### config.mk
export PLATFORM = ihp-sg13g2
export DESIGN_NAME = wait_cmd_sequencer
export DESIGN_NICKNAME = d
export VERILOG_FILES = /design/src/rtl/wait_cmd_sequencer.sv
export SDC_FILE = /design/constraint.sdc
export NUM_CORES = 1
export LEC_CHECK = 0
export BUFFER_PORTS_ARGS = -buffer_cell sg13g2_buf_2
export CAP_MARGIN = 20
export CORE_ASPECT_RATIO = 2
export CORE_MARGIN = 22
export CORE_UTILIZATION = 40
export CTS_CLUSTER_SIZE = 7
export DETAILED_ROUTE_END_ITERATION = 10
export PLACE_DENSITY = 0.6
export SLEW_MARGIN = 15
export SYNTH_ARGS = -nofsm -noshare
export SYNTH_HDL_FRONTEND = slang
export SYNTH_SLANG_ARGS = --single-unit
### constraint.sdc
create_clock -name clk -period 2.8 [get_ports clk]
set_input_delay 0.28 -clock clk [delete_from_list [all_inputs] [get_ports clk]]
set_output_delay 0.28 -clock clk [all_outputs]
set_load 0.01 [all_outputs]
### src/rtl/wait_cmd_sequencer.sv
// Command FIFO plus issue/wait/respond sequencer in front of wait_event.
// Commands are issued one at a time; each returns a status/elapsed-cycles response.
module wait_cmd_sequencer #(
    parameter int WAIT_SIZE    = 1,
    parameter int FIFO_DEPTH   = 4,
    parameter int GUARD_CYCLES = 16,
    parameter int IDX_W        = ($clog2(WAIT_SIZE + 1) > 1) ? $clog2(WAIT_SIZE + 1) : 1
) (
    input  logic                          clk,
    input  logic                          rst_n,
    input  logic                          i_cmd_valid,
    output logic                          o_cmd_ready,
    input  logic [IDX_W-1:0]              i_cmd_idx,
    input  logic                          i_cmd_wtf,
    input  logic [31:0]                   i_cmd_timeout,
    output logic                          o_en_wait_event,
    output logic [31:0]                   o_wait_en,
    output logic                          o_sel_wtr_wtf,
    output logic [31:0]                   o_max_timeout,
    input  logic                          i_wait_done,
    output logic                          o_rsp_valid,
    input  logic                          i_rsp_ready,
    output logic [1:0]                    o_rsp_status,
    output logic [31:0]                   o_rsp_cycles,
    output logic                          o_busy,
    output logic [$clog2(FIFO_DEPTH):0]   o_fifo_count
);

    localparam int PTR_W   = $clog2(FIFO_DEPTH);
    localparam int CNT_W   = PTR_W + 1;
    localparam int ENTRY_W = IDX_W + 1 + 32;

    typedef enum logic [1:0] {
        ST_IDLE,
        ST_ISSUE,
        ST_WAIT,
        ST_RESP
    } state_t;

    state_t               state;
    logic [ENTRY_W-1:0]   mem [FIFO_DEPTH];
    logic [PTR_W-1:0]     wr_ptr;
    logic [PTR_W-1:0]     rd_ptr;
    logic [CNT_W-1:0]     count;
    logic                 push;
    logic                 pop;
    logic [IDX_W-1:0]     head_idx;
    logic                 head_wtf;
    logic [31:0]          head_timeout;
    logic                 done_q;
    logic                 done_rise;
    logic [31:0]          cycle_cnt;
    logic                 guard_hit;

    assign o_cmd_ready  = (count < CNT_W'(FIFO_DEPTH));
    assign push         = i_cmd_valid & o_cmd_ready;
    assign pop          = (state == ST_IDLE) && (count != '0);
    assign o_fifo_count = count;
    assign o_busy       = (state != ST_IDLE) || (count != '0);

    assign {head_idx, head_wtf, head_timeout} = mem[rd_ptr];

    assign done_rise = i_wait_done & ~done_q;
    // 33-bit sum so a large timeout cannot wrap the guard threshold
    assign guard_hit = {1'b0, cycle_cnt} >= ({1'b0, o_max_timeout} + 33'(GUARD_CYCLES));

    always_ff @(posedge clk) begin
        if (push) begin
            mem[wr_ptr] <= {i_cmd_idx, i_cmd_wtf, i_cmd_timeout};
        end
    end

    always_ff @(posedge clk or negedge rst_n) begin
        if (!rst_n) begin
            wr_ptr <= '0;
            rd_ptr <= '0;
            count  <= '0;
        end else begin
            if (push) wr_ptr <= wr_ptr + PTR_W'(1);
            if (pop)  rd_ptr <= rd_ptr + PTR_W'(1);
            case ({push, pop})
                2'b10:   count <= count + CNT_W'(1);
                2'b01:   count <= count - CNT_W'(1);
                default: count <= count;
            endcase
        end
    end

    always_ff @(posedge clk or negedge rst_n) begin
        if (!rst_n) begin
            done_q <= 1'b0;
        end else begin
            done_q <= i_wait_done;
        end
    end

    always_ff @(posedge clk or negedge rst_n) begin
        if (!rst_n) begin
            state           <= ST_IDLE;
            o_en_wait_event <= 1'b0;
            o_wait_en       <= '0;
            o_sel_wtr_wtf   <= 1'b0;
            o_max_timeout   <= '0;
            o_rsp_valid     <= 1'b0;
            o_rsp_status    <= '0;
            o_rsp_cycles    <= '0;
            cycle_cnt       <= '0;
        end else begin
            case (state)
                ST_IDLE: begin
                    if (pop) begin
                        o_wait_en     <= 32'(head_idx);
                        o_sel_wtr_wtf <= head_wtf;
                        o_max_timeout <= head_timeout;
                        if (32'(head_idx) >= 32'(WAIT_SIZE)) begin
                            o_rsp_valid  <= 1'b1;
                            o_rsp_status <= 2'b10;
                            o_rsp_cycles <= '0;
                            state        <= ST_RESP;
                        end else begin
                            state <= ST_ISSUE;
                        end
                    end
                end
                ST_ISSUE: begin
                    o_en_wait_event <= 1'b1;
                    cycle_cnt       <= '0;
                    state           <= ST_WAIT;
                end
                ST_WAIT: begin
                    o_en_wait_event <= 1'b0;
                    if (done_rise) begin
                        o_rsp_valid  <= 1'b1;
                        o_rsp_status <= 2'b00;
                        o_rsp_cycles <= cycle_cnt;
                        state        <= ST_RESP;
                    end else if (guard_hit) begin
                        o_rsp_valid  <= 1'b1;
                        o_rsp_status <= 2'b01;
                        o_rsp_cycles <= cycle_cnt;
                        state        <= ST_RESP;
                    end else if (cycle_cnt != '1) begin
                        cycle_cnt <= cycle_cnt + 32'd1;
                    end
                end
                ST_RESP: begin
                    if (i_rsp_ready) begin
                        o_rsp_valid <= 1'b0;
                        state       <= ST_IDLE;
                    end
                end
                default: state <= ST_IDLE;
            endcase
        end
    end

endmodule
==> metrics.txt, run 1 <==
hold buffer count at CTS=0; max-fanout violation count=0; ratio of total power to cell area=516 mW/mm^2; Worst slew margin=0.706; Hold Crit Start=i_wait_done; fin cells=1,502; 1st-iter DRT viols=571; Seq pwr share=0.487; Layout Skew=10.7 ps; Starting Density=0.405; Crit path required time=2950 ps; share of the synthesized area in the top cell type=0.514; Max Buffers Root-to-Sink=3; Layout fillers=3,281; DR vias/cell=6.15; internal power=11.1 mW; Die Span Y=388 um; R2R Path Start=o_max_timeout[7]; max-cap violations=0; synthesis-to-layout area growth=18.6%; total CTS buffers=45; fmax=381 MHz; dpl cells=1,447; Total Wirelength=48.9 mm; largest cells by area after synthesis=dfrbpq_1, mux2_1, mux4_1, buf_1, nor2_1; Final Setup Violations=0; Routed Antenna Nets=0; RSZ-0062 raised after global routing=false; H-tree depth=3; Pins Over Slew Limit=0; largest area contributor in the netlist=dfrbpq_1; hold crit path type=in -> reg; register area share after synthesis=0.514; vias in the first global route=9,541; Seq cells post-synth=248; first-pass iteration count of the detailed router=5; Syn Area/Cell=20.2 um^2; Synth warnings=1; switch share=0.235; port bufs=113; critical path startpoint=o_max_timeout[7]; detailed-route wire length per cell=32.5 um; crit end category=register; core area=0.0585 mm^2; Slew @ Worst Pin=737 ps; post-synthesis cell count=1,169; Setup crit start kind=register; DIE AREA=0.0838 mm^2; CTS sink cnt=248; Root Driver=buf_16; routability cong.=0.508; LEAKAGE=2080 nW; post-route clock period utilization=0.937; first-pass GRT wire length=72.0 mm; nets@finish=1,538; Final WS setup=175 ps; final setup TNS=0 ps; mapped cell area=0.0237 mm^2; Clock Power Share=0.255; layout cell share with drive strength beyond 1=0.129; Congestion Overflow GR=0; Total Power=14.5 mW; Die Wd=216 um; fin crit period=2620 ps; Worst Path Max Fanout=7; Total GRT Usage=0.0778; Well Taps=0; Cell variety after synth=35; share of power burned in combinational logic=0.258; Layout Utilization=0.480; antenna diode count=0; DR vias=9,236; CTS tree=built; Post-DP HPWL=39.0 mm; io pins=145; final hold viol count=0; Clk Latency, worst-skew pair=270 ps; kind of critical path=reg -> reg; VDD IR max=7.92 mV; largest net degree at the start of global routing=9; CP Data Arrival Time=2780 ps; DRC Markers=0; Switch Pwr=3.39 mW; outcome=complete, no violations; initial antenna violation count=0; Worst-path clk slew=20 ps; pre-CTS WS=145 ps; num rows=90
per-stage QoR:
step | hold WS [ps] | instance area [um^2]
global route | 47.7 | 28100
CTS | 60.3 | 28000
finish | 107 | 28100
global placement | 278 | 25800
floorplan | 277 | 24900
detailed placement | 280 | 25800
what timing repair did:
item,CTS,global route
endpoints found under the setup margin,0,51
gates resized for setup,0,2
setup buffers,0,5
Yosys cell counts:
| cell type | n |
|---|---|
| nand3b_1 | 4 |
| xor2_1 | 12 |
| or2_1 | 10 |
| inv_1 | 43 |
| nand2b_1 | 20 |
| dfrbpq_1 | 248 |
| nand4_1 | 22 |
| a21o_1 | 26 |
| buf_4 | 4 |
| and2_1 | 21 |
| nor2b_1 | 8 |
| nand2_1 | 55 |
| mux4_1 | 34 |
| nand3_1 | 28 |
| a22oi_1 | 9 |
| nor2_2 | 1 |
| and3_1 | 14 |
| or4_1 | 5 |
| o21ai_1 | 55 |
| nor4_2 | 4 |
| buf_2 | 15 |
| or3_1 | 6 |
| nor3_1 | 25 |
| nor2_1 | 76 |
| mux2_1 | 223 |
| a21oi_2 | 1 |
| and4_1 | 2 |
| a221oi_1 | 8 |
| buf_1 | 105 |
| a21oi_1 | 40 |
| tielo | 1 |
| tiehi | 1 |
| xnor2_1 | 21 |
| buf_8 | 9 |
| nor4_1 | 13 |
sequential cells by signal, summed over array words and instances, names as in the netlist, 2 cells and up:
name	count
cycle_cnt	32
mem	136
o_fifo_count	3
o_max_timeout	32
o_rsp_cycles	32
o_rsp_status	2
rd_ptr	2
state	2
wr_ptr	2
metal layers:
metal | vias up | global-route usage | wire length [um]
Metal1 | 4829 | - | -
Metal2 | 4156 | 0.208 | 26800
Metal3 | 249 | 0.109 | 19600
Metal4 | 2 | 0.00510 | 2490
Metal5 | - | 0 | 1
path summary, 6_finish.rpt:
path                            slack (ps)  depth (start not counted)                to
worst min register to register         280                          2      o_wait_en[0]
min in group asynchronous              290                          1         wr_ptr[1]
worst max register to register         180                         14     cycle_cnt[13]
worst min-delay path                   110                          1            done_q
max in group asynchronous             1750                          4  o_rsp_cycles[23]
worst max-delay path                   180                         14     cycle_cnt[13]
worst max-delay path, stage by stage, from the launching register on:
cell and delay, ps:
dfrbpq_1 240, and4_1 290, nand4_1 140, buf_1 170, nor3_1 290, nand3b_1 150, o21ai_1 60, nor3_1 140
and4_1 200, a21oi_2 80, buf_1 180, buf_1 130, nor4_1 220, o21ai_1 110, mux2_1 120
area by class of cell:
class                      count  area (um^2)  area share
clock buffer                  49         2220      0.0792
timing repair buffer         251         2120      0.0754
clock inverter                 1         10.9    0.000388
sequential                   248        12100       0.433
multi-input combinational    743        10100       0.360
tie                          167         1210      0.0432
inverter                      43          234     0.00834
power groups by stage:
stage / Combinational, mW / Sequential [mW] / Clock [mW]
after global routing: 4.08 / 7.16 / 3.86
final: 3.73 / 7.04 / 3.69
after global placement: 3.71 / 7.06 / 0
after floorplan: 2.91 / 6.86 / 0
after CTS: 3.77 / 7.05 / 3.74
after detailed placement: 3.75 / 7.09 / 0
layout by cell type (no fill, tap or decap), drive strengths merged, types with 17 or more instances in the layout:
cell type,synthesis,routed
nand2,55,55
dfrbpq,248,248
nand2b,20,20
nor4,17,17
buf,133,300
tiehi,1,136
inv,43,44
nand4,22,22
tielo,1,31
mux4,34,34
xnor2,21,21
and2,21,21
a21oi,41,41
nand3,28,28
o21ai,55,55
nor3,25,25
mux2,223,223
a21o,26,26
nor2,77,77
kinds of logic after synthesis:
kind of cell,count (synthesis),share of synthesized area
compound gates,139,0.0600
xor+xnor,33,0.0202
buf+inv,176,0.0593
flops,248,0.514
mux,257,0.226
other cells,2,0.000614
simple gates,314,0.121
(Power assumes the default switching activity.)
==> inputs of run 2 (changes only) <==
--- a/config.mk
+++ b/config.mk
@@ -9,5 +9,5 @@
 export CAP_MARGIN = 20
 export CORE_ASPECT_RATIO = 2
-export CORE_MARGIN = 22
+export CORE_MARGIN = 24
 export CORE_UTILIZATION = 40
 export CTS_CLUSTER_SIZE = 7
==> constraint.sdc (replaced) <==
create_clock -name clk -period 2.8 [get_ports clk]
set_input_delay 0.56 -clock clk [delete_from_list [all_inputs] [get_ports clk]]
set_output_delay 0.56 -clock clk [all_outputs]
set_load 0.01 [all_outputs]
==> run 2 against run 1 <==
Against the previous run: sequential share of layout area hardly changed; cell area barely moved; sequential power about the same; core utilization hardly changed; global-route usage fell by 0.29 points; via count is 0.74% higher; first-iteration DRC count is 19% lower; total power grew 0.57%; clock power barely moved; fmax is 1.6% lower; register-to-register slack got worse by 40 ps; die area grew 2.9%; largest power group unchanged.
==> metrics.txt, run 2 (same netlist as run 1, synthesis figures left out) <==
layout cell share with drive strength beyond 1=0.127; Worst slew margin=0.782; hold slack=285 ps; hold crit path type=reg -> reg; Routed Antenna Nets=0; synthesis-to-layout area growth=18.6%; cell family with the largest share of critical-path delay=simple AND/OR/NAND/NOR gates; H-tree depth=3; CTS sink cnt=248; CTS tree=built; area of the multi-input gates=0.0101 mm^2; detailed-route wire length per cell=32.8 um; Worst-path clk slew=20 ps; Critical Path Slowest Stage Cell=dfrbpq_1; Register Area=0.0121 mm^2; CP Data Arrival Time=2820 ps; nets@finish=1,536; num rows=90; Layout Skew=8.77 ps; Worst Path Max Fanout=8; Total Wirelength=49.1 mm; DIE AREA=0.0862 mm^2; Clk Latency, worst-skew pair=270 ps; RSZ-0062 raised after global routing=true; VDD IR max=9.21 mV; initial antenna violation count=0; final hold viol count=0; kind of critical path=reg -> reg; hold buffer count at CTS=0; Max Buffers Root-to-Sink=3; Die Wd=220 um; fin cells=1,500; ratio of total power to cell area=518 mW/mm^2; most frequent cells in the layout=dfrbpq_1, mux2_1, tiehi; vias in the first global route=9,325; CP Capture Point=cycle_cnt[13]; WP depth=16; Pins Over Slew Limit=0; Clock Power Share=0.254; Final WS setup=134 ps; FF-to-FF End=cycle_cnt[13]; first-pass iteration count of the detailed router=5; Root Driver=buf_16; Layout fillers=3,336; slowest cell delay on critical path=270 ps; Well Taps=0; fmax=375 MHz; total CTS buffers=45; dpl cells=1,444; post-route clock period utilization=0.952; Post-DP HPWL=39.3 mm; routability cong.=0.520; Crit path required time=2950 ps; 1st-iter DRT viols=463; Seq pwr share=0.484; largest net degree at the start of global routing=9; Setup crit start kind=register; Most flops, register=mem; core area=0.0585 mm^2; crit end category=register; cell mode on critical path=buf_1; cell-by-cell trace of the critical path=nand4_1 > buf_1 > nor4_2 > buf_1 > nand3_1 > a221oi_1 > buf_2 > a21oi_1 > a221oi_1 > and4_1 > a21oi_2 > buf_1 > buf_4 > nor4_1 > o21ai_1 > mux2_1; first-pass GRT wire length=72.4 mm; critical path startpoint=o_max_timeout[5]; Buf+Inv Stages, Crit Path=5; DRC Markers=0; port bufs=113; R2R Setup Slk=130 ps; Die Span Y=392 um; DR vias=9,304; Hold Crit Start=o_wait_en[0]; fin crit period=2670 ps; outcome=complete, no violations; Slew @ Worst Pin=548 ps; LEAKAGE=2070 nW; Layout Utilization=0.480; Switch Pwr=3.44 mW; Final Setup Violations=0; Total GRT Usage=0.0750; pre-CTS WS=89.5 ps; R2R Path Start=o_max_timeout[5]; Metal4 wire length=2.30 mm; switch share=0.236; Starting Density=0.405; io pins=145; max-cap violations=0; internal power=11.1 mW; Total Power=14.5 mW; antenna diode count=0; max reg flops=136; Metal3 routed WL=19.3 mm; Congestion Overflow GR=0; most common cell after layout, fill and taps aside=dfrbpq_1; share of power burned in combinational logic=0.262; wl on Metal2=27.5 mm; max-fanout violation count=0; DR vias/cell=6.20; Worst Reg-to-Reg Cells=16
[run 2: cell count changes in the layout (fill, tap and decap cells not counted), sizes merged]
cell and change:
buf -2
[run 2: power by group through the flow]
stage	Sequential [mW]	Clock (mW)	Combinational [mW]
after floorplan	6.86	0	2.91
after global placement	7.06	0	3.80
after detailed placement	7.09	0	3.83
after CTS	7.06	3.74	3.85
after global routing	7.16	3.87	4.15
final	7.04	3.69	3.81
[run 2: cell type report]
class | count | area share
flip-flops and latches | 248 | 0.433
multi-input cells | 743 | 0.360
clock buffers | 49 | 0.0792
repair buffers | 249 | 0.0757
tie cells | 167 | 0.0432
inverters | 43 | 0.00834
clock inverters | 1 | 0.000388
[run 2: per-stage QoR]
step / instance area, um^2 / TNS (ps)
detailed placement: 25800 / 0
CTS: 28000 / 0
global placement: 25800 / 0
floorplan: 24900 / 0
global route: 28100 / -36.6
finish: 28100 / 0
[run 2: metal layers]
layer	vias to the layer above	global-route usage	part of all wire
Metal4	0	0.00424	0.047
Metal5	-	0	0
Metal2	4227	0.204	0.56
Metal1	4830	-	-
Metal3	247	0.102	0.39
[run 2: worst register-to-register path, delay by kind of cell, from the launching register on]
kind	cells	stage delay (ps)
buf+inv	5	730
mux	1	120
simple gates	5	860
compound gates	5	580
flops	1	270
[run 2: worst min path at each step]
stage | cells past startpoint | endpoint
5_1_grt | 2 | o_rsp_status[1]
3_5_place_dp | 2 | o_wait_en[0]
3_3_place_gp | 2 | o_rsp_status[1]
2_1_floorplan | 1 | wr_ptr[0]
4_1_cts | 2 | o_wait_en[0]
6_report | 2 | o_wait_en[0]
[run 2: what timing repair did]
| action | in CTS | in global routing |
|---|---|---|
| gates resized for setup | 0 | 4 |
| setup buffers | 0 | 6 |
| setup endpoints to repair | 0 | 52 |
==> inputs of run 3 (changes only) <==
- BUFFER_PORTS_ARGS: -buffer_cell sg13g2_buf_2 -> -buffer_cell sg13g2_buf_1
- PLACE_DENSITY: 0.6 -> 0.59
- clock period: 2.8 -> 2.75 ns (I/O delays scaled with it)
==> run 3 against run 2 <==
Against the previous run: first-iteration DRC count increased by 6.3%; routed wire length decreased by 0.88%; clock skew increased by 2.7 ps; cell count decreased by 0.20%; total power increased by 1.1%; largest power group unchanged; register-to-register slack improved by 80 ps; sequential share of layout area increased by 0.25 points; critical path depth decreased by 2; die area unchanged; critical endpoint is now cycle_cnt[5].
==> metrics.txt, run 3 (same netlist as run 1, synthesis figures left out) <==
Congestion Overflow GR=0; DRC Markers=0; vias in the first global route=9,434; Post-DP HPWL=39.3 mm; fin area=0.0279 mm^2; 1st-iter DRT viols=492; Total Wirelength=48.7 mm; WHS Endpoint=o_rsp_status[1]; Worst-path clk slew=20 ps; Total Power=14.7 mW; detailed-route wire length per cell=32.5 um; CTS tree=built; Crit path required time=2900 ps; Total GRT Usage=0.0748; worst hold path depth=2; LEAKAGE=2080 nW; placed cell areas=0.0256 mm^2; Pins Over Slew Limit=0; num rows=90; io pins=145; most common cell after layout, fill and taps aside=dfrbpq_1; R2R Path Start=o_max_timeout[12]; Max Buffers Root-to-Sink=3; Slew @ Worst Pin=645 ps; max reg flops=136; Well Taps=0; fin crit period=2530 ps; outcome=complete, no violations; Worst slew margin=0.743; core area=0.0585 mm^2; Final Setup Violations=0; DR vias/cell=6.10; post-route clock period utilization=0.922; final hold viol count=0; Most flops, register=mem; hold slack=280 ps; Layout fillers=3,322; first-pass GRT wire length=72.3 mm; Starting Density=0.405; total CTS buffers=45; max-cap violations=0; largest net degree at the start of global routing=9; nets@finish=1,533; Die Span Y=392 um; kind of critical path=reg -> reg; Hold Crit Start=o_rsp_status[1]; Worst Path Max Fanout=8; Setup crit start kind=register; ratio of total power to cell area=527 mW/mm^2; hold crit path type=reg -> reg; Clk Latency, worst-skew pair=270 ps; RSZ-0062 raised after global routing=false; DIE AREA=0.0862 mm^2; most frequent cells in the layout=dfrbpq_1, mux2_1, buf_1; routability cong.=0.526; FF-to-FF End=cycle_cnt[5]; antenna diode count=0; fmax=395 MHz; layout cell share with drive strength beyond 1=0.0581; H-tree depth=3; Die Wd=220 um; Root Driver=buf_16; port bufs=113; CTS sink cnt=248; CP Data Arrival Time=2690 ps; final setup TNS=0 ps; VDD IR max=30.0 mV; max-fanout violation count=0; synthesis-to-layout area growth=17.9%; crit end category=register; Worst Reg-to-Reg Cells=14; Routed Antenna Nets=0; DR vias=9,129; Layout Skew=11.5 ps; initial antenna violation count=0; R2R Setup Slk=220 ps; first-pass iteration count of the detailed router=4
[run 3: critical path: stages, from the launching register on]
cell and delay, ps:
dfrbpq_1 240, nand3_1 260, nor2_2 230, nand3_1 120, a221oi_1 160, buf_2 130
a21oi_1 70, a221oi_1 160, and4_1 190, a21oi_2 70, buf_1 170, buf_1 180
nor4_1 230, o21ai_1 90, mux2_1 120
[run 3: worst max-delay path by stage]
stage	startpoint	end	cells past startpoint
final	o_max_timeout[12]	cycle_cnt[5]	14
after global placement	o_max_timeout[15]	cycle_cnt[5]	13
after global routing	o_max_timeout[7]	o_rsp_cycles[8]	12
after detailed placement	o_max_timeout[15]	cycle_cnt[5]	13
after CTS	o_max_timeout[15]	cycle_cnt[5]	13
after floorplan	o_max_timeout[6]	o_rsp_status[0]	15
[run 3: repair_timing]
| item | 4_1_cts | 5_1_grt |
|---|---|---|
| setup endpoints to repair | 0 | 59 |
| resized for setup | 0 | 4 |
| hold buffers | 0 | 0 |
| setup buffers | 0 | 7 |
[run 3: final cells by class]
cell class                 count  area (um^2)  area share
clock buffer                  49         2220      0.0797
clock inverter                 1         10.9    0.000390
inverter                      43          234     0.00839
multi-input combinational    743        10100       0.363
sequential                   248        12100       0.436
tie                          167         1210      0.0435
timing repair buffer         246         1940      0.0696
[run 3: per-stage QoR]
| step | util | cells | setup slack (ps) |
|---|---|---|---|
| after global placement | 0.437 | 1440 | 17.0 |
| after floorplan | - | 1334 | 520 |
| after detailed placement | 0.437 | 1440 | 32.6 |
| after CTS | 0.475 | 1490 | 31.1 |
| after global routing | 0.477 | 1497 | 0.739 |
| final | 0.477 | 1497 | 215 |
[run 3: power by group]
part	internal, mW	switching [mW]
registers	6.59	0.586
logic	2.05	1.70
clock network	2.59	1.18
total	11.2	3.46
[run 3: per-layer routing]
layer | wire length, um | track usage | up-vias | part of all wire
Metal2 | 27700 | 0.202 | 4111 | 0.57
Metal4 | 1790 | 0.00343 | 0 | 0.037
Metal5 | 0 | 0 | - | 0
Metal3 | 19200 | 0.104 | 191 | 0.39
Metal1 | - | - | 4827 | -
